## src/rtl/vga_embarcacao_render.sv

```systemverilog
// Ship renderer for the Batalha Naval VGA path: decodes grid positions into pixel boxes and
// commits them atomically at a frame start. Optional blinking of hit cells: VGA_EMBARCACAO_BLINK_EN.
module vga_embarcacao_render #(
   parameter int         NUM_CELLS    = 4,
   parameter int         GRID_N       = 8,
   parameter int         X0           = 16,
   parameter int         Y0           = 16,
   parameter int         PITCH_X      = 62,
   parameter int         PITCH_Y      = 57,
   parameter int         CELL_W       = 54,
   parameter int         CELL_H       = 49,
   parameter logic [2:0] COR          = 3'b101,
   parameter logic [2:0] COR_HIT      = 3'b111,
   parameter int         BLINK_FRAMES = 30
) (
   input  logic                   clk,
   input  logic                   rst,
   input  logic                   areaAtiva,
   input  logic [9:0]             linha,
   input  logic [9:0]             coluna,
   input  logic                   inicioQuadro,
   input  logic [8*NUM_CELLS-1:0] posicoesEmbarcacao,
   input  logic [NUM_CELLS-1:0]   acertos,
   input  logic                   atualiza,
   output logic                   pronto,
   output logic                   ocupado,
   output logic                   rgb_r,
   output logic                   rgb_g,
   output logic                   rgb_b
);

   if (NUM_CELLS < 1 || NUM_CELLS > 5 || BLINK_FRAMES < 1) begin : gBadParams
      $error("vga_embarcacao_render: NUM_CELLS must be 1..5 and BLINK_FRAMES >= 1");
   end

   typedef enum logic [1:0] {IDLE, WAIT_FRAME, DECODE, COMMIT} state_t;

   state_t                 state, stateNext;
   logic [2:0]             idx;
   logic                   pend;
   logic                   inicioPrev;
   logic                   frameStart;
   logic [8*NUM_CELLS-1:0] bufPos, pendPos;
   logic [NUM_CELLS-1:0]   bufHit, pendHit;
   logic [NUM_CELLS-1:0]   shEn, shHit, liveEn, liveHit;
   logic [10:0]            shLeft [NUM_CELLS], shRight [NUM_CELLS], shTop [NUM_CELLS], shBot [NUM_CELLS];
   logic [10:0]            liveLeft [NUM_CELLS], liveRight [NUM_CELLS], liveTop [NUM_CELLS], liveBot [NUM_CELLS];
   logic [7:0]             curPos;
   logic [3:0]             cx, cy;
   logic                   cellValid, lastCell;
   logic [10:0]            cLeft, cTop;
   logic [10:0]            lin11, col11;
   logic                   anyHit, anyIntact, hitVisible;
   logic [2:0]             colour, rgbQ;

   // A held strobe counts once, on its rising edge.
   assign frameStart = inicioQuadro & ~inicioPrev;
   assign lastCell   = (idx == 3'(NUM_CELLS - 1));

   always_ff @(posedge clk) begin
      // NOTE: every clocked assignment is non-blocking so all registers update from pre-edge values.
      if (rst) state <= IDLE;
      else     state <= stateNext;
   end

   always_comb begin
      stateNext = state;
      case (state)
         IDLE:       if (atualiza)   stateNext = WAIT_FRAME;
         WAIT_FRAME: if (frameStart) stateNext = DECODE;
         DECODE:     if (lastCell)   stateNext = COMMIT;
         COMMIT:     stateNext = (pend || atualiza) ? WAIT_FRAME : IDLE;
         default:    stateNext = IDLE;
      endcase
   end

   always_comb begin
      pronto  = (state == COMMIT);
      ocupado = (state != IDLE) || pend;
   end

   always_comb begin
      // NOTE: defaults first so no path leaves a variable unassigned and infers a latch.
      curPos = '0;
      for (int i = 0; i < NUM_CELLS; i++)
         if (int'(idx) == i) curPos = bufPos[8*i +: 8];
      cx        = curPos[3:0];
      cy        = curPos[7:4];
      cellValid = (int'(cx) >= 1) && (int'(cx) <= GRID_N) && (int'(cy) >= 1) && (int'(cy) <= GRID_N);
      cLeft     = 11'(X0 + (int'(cx) - 1) * PITCH_X);
      cTop      = 11'(Y0 + (GRID_N - int'(cy)) * PITCH_Y);
   end

   // Control and enable state; only these need reset to make every cell draw nothing.
   always_ff @(posedge clk) begin
      if (rst) begin
         idx        <= '0;
         pend       <= 1'b0;
         inicioPrev <= 1'b0;
         shEn       <= '0;
         shHit      <= '0;
         liveEn     <= '0;
         liveHit    <= '0;
      end else begin
         inicioPrev <= inicioQuadro;
         idx        <= (state == DECODE) ? idx + 3'd1 : 3'd0;
         if (state == COMMIT)                     pend <= 1'b0;
         else if (atualiza && (state != IDLE))    pend <= 1'b1;
         if (state == DECODE)
            for (int i = 0; i < NUM_CELLS; i++)
               if (int'(idx) == i) begin
                  shEn[i]  <= cellValid;
                  shHit[i] <= bufHit[i];
               end
         if (state == COMMIT) begin
            liveEn  <= shEn;
            liveHit <= shHit;
         end
      end
   end

   // NOTE: buffers and bounds carry no reset; they are ignored until an enable bit qualifies them.
   always_ff @(posedge clk) begin
      if (atualiza && (state == IDLE || state == COMMIT)) begin
         bufPos <= posicoesEmbarcacao;
         bufHit <= acertos;
      end else if (state == COMMIT && pend) begin
         bufPos <= pendPos;
         bufHit <= pendHit;
      end
      if (atualiza && (state == WAIT_FRAME || state == DECODE)) begin
         pendPos <= posicoesEmbarcacao;
         pendHit <= acertos;
      end
      if (state == DECODE)
         for (int i = 0; i < NUM_CELLS; i++)
            if (int'(idx) == i) begin
               shLeft[i]  <= cLeft;
               shRight[i] <= cLeft + 11'(CELL_W);
               shTop[i]   <= cTop;
               shBot[i]   <= cTop + 11'(CELL_H);
            end
      if (state == COMMIT)
         for (int i = 0; i < NUM_CELLS; i++) begin
            liveLeft[i]  <= shLeft[i];
            liveRight[i] <= shRight[i];
            liveTop[i]   <= shTop[i];
            liveBot[i]   <= shBot[i];
         end
   end

`ifdef VGA_EMBARCACAO_BLINK_EN
   logic [15:0] frameCnt;
   logic        phase;

   always_ff @(posedge clk) begin
      if (rst) begin
         frameCnt <= '0;
         phase    <= 1'b0;
      end else if (frameStart) begin
         if (frameCnt == 16'(BLINK_FRAMES - 1)) begin
            frameCnt <= '0;
            phase    <= ~phase;
         end else begin
            frameCnt <= frameCnt + 16'd1;
         end
      end
   end

   assign hitVisible = ~phase;
`else
   assign hitVisible = 1'b1;
`endif

   always_comb begin
      lin11     = {1'b0, linha};
      col11     = {1'b0, coluna};
      anyHit    = 1'b0;
      anyIntact = 1'b0;
      for (int i = 0; i < NUM_CELLS; i++)
         if (liveEn[i] && (liveTop[i] < lin11) && (lin11 < liveBot[i]) &&
             (liveLeft[i] < col11) && (col11 < liveRight[i])) begin
            if (liveHit[i]) anyHit    = 1'b1;
            else            anyIntact = 1'b1;
         end
      // A blanked hit cell lets an intact cell underneath show through.
      if (anyHit && hitVisible) colour = COR_HIT;
      else if (anyIntact)       colour = COR;
      else                      colour = 3'b000;
   end

   always_ff @(posedge clk) begin
      if (rst)            rgbQ <= 3'b000;
      else if (areaAtiva) rgbQ <= colour;
      else                rgbQ <= 3'b000;
   end

   assign rgb_r = rgbQ[2];
   assign rgb_g = rgbQ[1];
   assign rgb_b = rgbQ[0];

endmodule

```

## config.mk

```make
export PLATFORM = ihp-sg13g2
export DESIGN_NAME = vga_embarcacao_render
export DESIGN_NICKNAME = d
export VERILOG_FILES = /design/src/rtl/vga_embarcacao_render.sv
export SDC_FILE = /design/constraint.sdc
export NUM_CORES = 1
export LEC_CHECK = 0
export BUFFER_PORTS_ARGS = -buffer_cell sg13g2_buf_2
export CAP_MARGIN = 20
export CORE_UTILIZATION = 45
export CTS_CLUSTER_DIAMETER = 30
export DETAILED_ROUTE_END_ITERATION = 10
export PLACE_DENSITY = 0.69
export SETUP_SLACK_MARGIN = 0.4
export SLEW_MARGIN = 20
export SYNTH_ARGS = -nofsm -noshare
export SYNTH_HDL_FRONTEND = slang
export SYNTH_SLANG_ARGS = --single-unit
```

## constraint.sdc

```tcl
create_clock -name clk -period 1.6 [get_ports clk]
set_clock_uncertainty 0.2 [all_clocks]
set_input_delay 0.48 -clock clk [delete_from_list [all_inputs] [get_ports clk]]
set_output_delay 0.48 -clock clk [all_outputs]
set_load 0.01 [all_outputs]
```

==> results.json, run 1 <==
{
  "setup_viol": 82,
  "grtUsagemetal2_pct": 24.4,
  "use_metal4_pct": 0.333,
  "synthCells": 1941,
  "syn_area_mm2": 0.0356,
  "num_rows": 74,
  "hold_viol_final": 0,
  "die_w_um": 316,
  "antenna_found_initial": 0,
  "fin_ws_ns": -0.245,
  "wl_per_cell_um": 27.3,
  "rsz0062_at_grt": "yes",
  "period_minus_slack_ns": 1.84,
  "grt_max_degree": 17,
  "cp_data_arrival_time_ns": 1.86,
  "ys_ff_latch": 417,
  "ctsHoldBuffers": 0,
  "clock_sink_count": 417,
  "reg2reg_to": "rgbQ[1]",
  "area.growth.synth_to_final_pct": 46.5,
  "wl_um": 79600,
  "critPathBufInv": 1,
  "cts.htree.levels": 4,
  "yosys.area_share.simple_pct": 14.6,
  "antenna_left": 0,
  "clockBufferDepth": 3,
  "vdd_drop_max_v": 0.0142,
  "min_to": "shTop[3][2]",
  "placed_area_mm2": 0.0411,
  "total_power_mw": 38.5,
  "grt.busiest_layer": "Metal2",
  "r2r-start": "liveTop[0][1]",
  "critPathKind": "primary input to flip-flop",
  "hold_start": "shTop[3][2]",
  "drt_first_pass_iters": 5,
  "n_tap_cell": 0,
  "cpMaxStageDelayCell": "a221oi_1",
  "hpwl_um": 54400,
  "status": "complete, but fails checks",
  "cpPeakStageDelay_ns": 0.30,
  "use_metal3_pct": 15.4,
  "synthMuxAreaShare_pct": 8.71,
  "viasPerCell": 5.64,
  "synth-compound-area-share_pct": 12.7,
  "slew_headroom_pct": 84.9,
  "synth_top_cell_area_share_pct": 57.4,
  "diodes": 0,
  "grt_overflow": 0,
  "drv_slew": 0,
  "rrSetupSlack_ns": -0.20,
  "first_global_vias": 16598,
  "max_cap_violations": 0,
  "fin_crit_sh_pct": 115,
  "globalplace.congestion": 0.496,
  "grtUsageTotal_pct": 9.80,
  "core_mm2": 0.0785,
  "power_density_mw_per_mm2": 738,
  "static-leakage-power_nw": 2200,
  "cts-root-buf": "buf_16",
  "cts.reportedPaths.clkPinSlew_ns": 0.02,
  "io_pins": 66,
  "vias": 16429,
  "synth_xor_xnor_area_share_pct": 0.856,
  "first_iter_violations": 1008,
  "die_h_um": 316,
  "io_buffers": 65,
  "cp.required_ns": 1.61,
  "cts_inserted_buffers": 128,
  "drv_fanout": 1,
  "cts_tree": "built",
  "drc": 0,
  "worstSkewPairLatency_ns": 0.33,
  "start_util_pct": 45.3,
  "avgSynthCellArea_um2": 18.3,
  "synth.distinct_cells": 42,
  "hold_depth": 2,
  "finish.instance_area_mm2": 0.0522,
  "synth_comb_area_leader": "simple AND/OR/NAND/NOR gates",
  "synth-main-ff-cell": "dfrbpq_1",
  "synth_area_leaders": "dfrbpq_1 (57%), mux2_1 (7.7%), o21ai_1 (6.8%), nand2_1 (5.7%), a21oi_1 (3.1%)",
  "grt_first_pass_wirelength_um": 115000,
  "synth.yosys.seq_area_share_pct": 57.4,
  "final_nets": 2890,
  "final_util_pct": 66.4,
  "critical_path.top_delay_family": "compound AO/OA/AOI/OAI gates",
  "layout-drive-gt1-share_pct": 23.4,
  "min_path_type": "flip-flop to flip-flop",
  "endpoint_kind": "flip-flop",
  "start_kind": "primary input",
  "ys.warnings.count": 1,
  "dieArea_mm2": 0.100,
  "violations": "fanout limit, setup timing",
  "cp_cell_sequence": "buf_16 > nor2b_2 > o21ai_1 > a221oi_1 > o21ai_1 > a21o_1 > a221oi_1 > nand4_1 > nand4_1",
  "crit_path_max_fanout": 4,
  "ff2ff_path_depth": 8,
  "worstMarginPinSlew_ns": 0.379,
  "fmax_ghz": 0.542,
  "synth_top_cell_by_area": "dfrbpq_1"
}
## cell type report
| class | instances | area [µm²] |
|---|---|---|
| Sequential cell | 417 | 20400 |
| Tie cell | 417 | 3030 |
| Multi-Input combinational cell | 1279 | 13700 |
| Inverter | 88 | 543 |
| Clock inverter | 57 | 408 |
| Timing Repair Buffer | 498 | 7500 |
| Fill cell | 3307 | 26400 |
| Clock buffer | 157 | 6510 |
## worst max path at each step
stage / startpoint / endpoint / cells past startpoint
6_report: linha[0] / rgbQ[1] / 9
5_1_grt: liveTop[0][1] / rgbQ[0] / 8
4_1_cts: linha[1] / rgbQ[0] / 10
3_5_place_dp: linha[4] / rgbQ[0] / 10
3_3_place_gp: linha[4] / rgbQ[1] / 10
2_1_floorplan: coluna[8] / rgbQ[1] / 9
## registers in the layout (all words and copies together) (netlist names), 32 cells and up
name,flops
bufPos,32
liveBot,44
liveLeft,40
liveRight,36
liveTop,40
pendPos,32
shBot,44
shLeft,40
shRight,36
shTop,40
## stage by stage
| step | std cells | setup WS, ns | hold WS [ns] | TNS (ns) |
|---|---|---|---|---|
| floorplan | 2357 | -0.0651 | 0.0619 | -0.335 |
| global placement | 2592 | -0.544 | 0.0694 | -3.11 |
| detailed placement | 2594 | -0.545 | 0.0749 | -4.66 |
| CTS | 2871 | -0.0905 | 0.0687 | -0.576 |
| global route | 2913 | -0.267 | 0.0785 | -11.45 |
| finish | 2913 | -0.245 | 0.0774 | -3.75 |
## cells in the final DEF, fill, tap and decap left out, drive strengths merged, types with 9 or more instances in the layout
master / instances
a21oi: 127
mux2: 152
a221oi: 32
inv: 145
buf: 655
nand2: 284
a21o: 14
tiehi: 417
and2: 43
o21ai: 266
nor2b: 43
xnor2: 17
a22oi: 27
nand3: 25
nor2: 102
nand2b: 53
dfrbpq: 417
nand3b: 11
mux4: 9
nand4: 15
nor4: 9
nor3: 23
## worst reg2reg max path: stages, from the launching register on
cell and delay (ns):
dfrbpq_2 0.20, nor2_2 0.08, o21ai_1 0.10, a221oi_1 0.30, o21ai_1 0.18, a21o_1 0.18, a221oi_1 0.23, nand4_1 0.15
nand4_1 0.06
## kinds of logic (layout without fill, tap and decap cells)
kind of cell           after synthesis  in the layout
flip-flops                         417            417
XOR/XNOR                            21             21
multiplexers                       161            161
other                                1            417
AND/OR/NAND/NOR                    631            631
buffers and inverters              244            800
AO/OA/AOI/OAI                      466            466
## routing by layer
metal / vias to the layer above / routed length, µm
Metal1: 8421 / -
Metal2: 7558 / 42600
Metal3: 448 / 33300
Metal4: 2 / 3630
Metal5: - / 15
## synth_stat cells, drive strengths merged (11+ instances only)
cell type	instances
o21ai	266
nand2b	53
nand3	25
a21oi	127
nor2b	43
inv	88
dfrbpq	417
nor3	23
nand2	284
buf	156
mux2	152
nand4	15
xnor2	17
a22oi	27
nand3b	11
nor2	102
a21o	14
a221oi	32
and2	43
## power breakdown
group | switching (mW) | internal, mW | total (mW)
Sequential | 0.675 | 16.2 | 16.9
Clock | 4.68 | 13.1 | 17.8
Combinational | 1.88 | 1.97 | 3.85
## what timing repair did
item / in CTS / in global routing
setup buffers: 63 / 42
hold endpoints to repair: 0 / 0
endpoints found under the setup margin: 405 / 373
gates resized for setup: 302 / 145
pin swaps: 87 / 88
(Power assumes the default switching activity.)
==> inputs of run 2 (changes only) <==
--- a/config.mk
+++ b/config.mk
@@ -5,11 +5,13 @@
 export SDC_FILE = /design/constraint.sdc
 export NUM_CORES = 1
 export LEC_CHECK = 0
+export ABC_AREA = 1
 export BUFFER_PORTS_ARGS = -buffer_cell sg13g2_buf_2
 export CAP_MARGIN = 20
 export CORE_UTILIZATION = 45
 export CTS_CLUSTER_DIAMETER = 30
 export DETAILED_ROUTE_END_ITERATION = 10
+export GPL_ROUTABILITY_DRIVEN = 1
 export PLACE_DENSITY = 0.69
 export SETUP_SLACK_MARGIN = 0.4
 export SLEW_MARGIN = 20
==> results.json, run 2 <==
{
  "status": "complete, but fails checks",
  "violations": "fanout limit, setup timing",
  "worstSkewPairLatency_ns": 0.34,
  "synth_common_cells": "dfrbpq_1 (417), nand2_1 (339), nor2_1 (287)",
  "first_iter_violations": 1238,
  "clockBufferDepth": 3,
  "drt_first_pass_iters": 5,
  "avgSynthCellArea_um2": 16.2,
  "synth_comb_area_leader": "simple AND/OR/NAND/NOR gates",
  "wl_metal4_um": 4920,
  "grt_first_pass_wirelength_um": 119000,
  "num_rows": 73,
  "globalplace.congestion": 0.501,
  "synth.yosys.seq_area_share_pct": 58.0,
  "ctsHoldBuffers": 0,
  "start_kind": "flip-flop",
  "holdWs_ns": 0.0865,
  "worstMarginPinSlew_ns": 0.262,
  "layout-drive-gt1-share_pct": 27.2,
  "vias": 17670,
  "crit_path_max_fanout": 5,
  "synthMuxAreaShare_pct": 2.42,
  "ff2ff_path_depth": 17,
  "area.growth.synth_to_final_pct": 50.2,
  "grt_overflow": 0,
  "finish.instance_area_mm2": 0.0529,
  "antenna_found_initial": 0,
  "power_switching_share_pct": 22.3,
  "grt_max_degree": 17,
  "synth-main-ff-cell": "dfrbpq_1",
  "cts_inserted_buffers": 123,
  "cp_data_arrival_time_ns": 1.91,
  "cts.htree.levels": 4,
  "period_minus_slack_ns": 1.92,
  "cts_tree": "built",
  "fin_ws_ns": -0.318,
  "synth_area_leaders": "dfrbpq_1 (58%), nand2_1 (7.0%), a21oi_1 (6.4%), nor2_1 (5.9%), o21ai_1 (3.9%)",
  "mostFrequentLayoutCells": "tiehi (417), dfrbpq_1 (401), nand2_1 (244)",
  "synthCells": 2178,
  "internal-power_mw": 34.3,
  "synth-compound-area-share_pct": 13.7,
  "hold_viol_final": 0,
  "rsz0062_at_grt": "yes",
  "switching_power_mw": 9.85,
  "wl_per_cell_um": 26.7,
  "first_global_vias": 17335,
  "pwr-share-seq_pct": 42.3,
  "antenna_left": 0,
  "power_density_mw_per_mm2": 836,
  "die_w_um": 315,
  "grtUsageTotal_pct": 10.1,
  "slew_headroom_pct": 89.5,
  "fin_crit_sh_pct": 120,
  "synth_top_cell_area_share_pct": 58.0,
  "final_nets": 3140,
  "metal3WireLength_um": 33800,
  "clock_sink_count": 417,
  "vdd_drop_max_v": 0.0159,
  "io_buffers": 65,
  "p_comb_share_pct": 17.3,
  "placed_area_mm2": 0.0413,
  "n_tap_cell": 0,
  "reg_top3": "liveBot (44), shBot (44)",
  "die_h_um": 315,
  "static-leakage-power_nw": 2080,
  "max_cap_violations": 0,
  "synth_top_cell_by_area": "dfrbpq_1",
  "highest_layer": "Metal5",
  "drc": 0,
  "pre_cts_slack_ns": -0.466,
  "yosys.area_share.simple_pct": 17.5,
  "total_power_mw": 44.2,
  "start_util_pct": 45.7,
  "wirelength_metal2_um": 45700,
  "wl_um": 84400,
  "setup_viol": 146,
  "fmax_ghz": 0.521,
  "min_path_type": "flip-flop to flip-flop",
  "mostFrequentLayoutCell": "tiehi",
  "p_clk_share_pct": 40.4,
  "endpoint_kind": "flip-flop",
  "hold_depth": 2,
  "cp.required_ns": 1.59,
  "ys_ff_latch": 417,
  "hpwl_um": 55100,
  "drv_slew": 0,
  "cts.reportedPaths.clkPinSlew_ns": 0.02,
  "viasPerCell": 5.59,
  "synth_xor_xnor_area_share_pct": 0.577,
  "syn_area_mm2": 0.0352,
  "yosysMostFrequentCell": "dfrbpq_1",
  "drv_fanout": 1,
  "critPathKind": "flip-flop to flip-flop",
  "cts-root-buf": "buf_16",
  "dieArea_mm2": 0.0990,
  "io_pins": 66,
  "synth.distinct_cells": 33,
  "ys.warnings.count": 1,
  "core_mm2": 0.0771,
  "diodes": 0
}
==> run 2: cell types whose count changed in the layout (fill, tap and decap cells not counted), sizes merged, moves of 41 or more <==
cell,delta
mux2,-105
and2,-41
o21ai,-116
nor2,+192
a21oi,+128
inv,+168
a22oi,+63
nand2,+64
==> run 2: repair_timing <==
item	4_1_cts	5_1_grt
gates resized for setup	339	221
pin swaps	72	75
setup buffers	61	55
setup endpoints to repair	381	391
==> run 2: power by group through the flow <==
stage               Combinational [mW]  Clock, mW  Sequential [mW]
floorplan                         3.71          0             18.3
global placement                  5.18          0             18.6
detailed placement                5.33          0             18.7
CTS                               6.62       17.8             18.6
global route                      8.30       18.3             18.9
finish                            7.66       17.8             18.7
==> run 2: through the flow <==
stage / TNS [ns] / util (%) / std cells
6_report: -27.49 / 68.6 / 3163
5_1_grt: -41.86 / 68.6 / 3163
4_1_cts: -10.03 / 66.0 / 3108
3_5_place_dp: -33.25 / 53.5 / 2838
3_3_place_gp: -27.82 / 53.5 / 2838
2_1_floorplan: -0.333 / - / 2594
==> run 2: final cells by class <==
| type | count | area, µm² |
|---|---|---|
| fillers | 3182 | 24200 |
| clock buffers | 156 | 6510 |
| repair buffers | 505 | 7540 |
| multi-input cells | 1355 | 13200 |
| flip-flops and latches | 417 | 20500 |
| inverters | 260 | 1710 |
| clock inverters | 53 | 394 |
| tie cells | 417 | 3030 |
==> run 2: worst paths after layout <==
kind	slack [ns]	start	end
worst max-delay path	-0.32	idx[0]	shLeft[0][4]
worst min-delay path	0.09	liveTop[1][0]	liveTop[1][0]
worst max register to register	-0.32	idx[0]	shLeft[0][4]
worst min register to register	0.09	liveTop[1][0]	liveTop[1][0]
==> run 2: per-layer routing <==
metal | GRT usage [%] | vias to the layer above
Metal2 | 25.6 | 8055
Metal3 | 15.4 | 691
Metal5 | 0 | -
Metal1 | - | 8916
Metal4 | 0.357 | 8
==> run 2: kinds of logic after synthesis <==
| family | Yosys count |
|---|---|
| AO/OA/AOI/OAI | 505 |
| XOR/XNOR | 14 |
| buffers and inverters | 405 |
| flip-flops | 417 |
| multiplexers | 47 |
| other | 1 |
| AND/OR/NAND/NOR | 789 |
==> run 2: critical path, stage by stage (launching register included) <==
cell	delay [ns]
dfrbpq_2	0.24
inv_4	0.04
nor3_2	0.09
buf_8	0.11
buf_1	0.08
buf_8	0.08
nand2_1	0.04
o21ai_1	0.05
nor2_2	0.07
buf_8	0.09
buf_1	0.06
buf_2	0.09
nand2_2	0.05
buf_2	0.08
xnor2_1	0.09
buf_2	0.14
nand2_1	0.09
o21ai_1	0.08
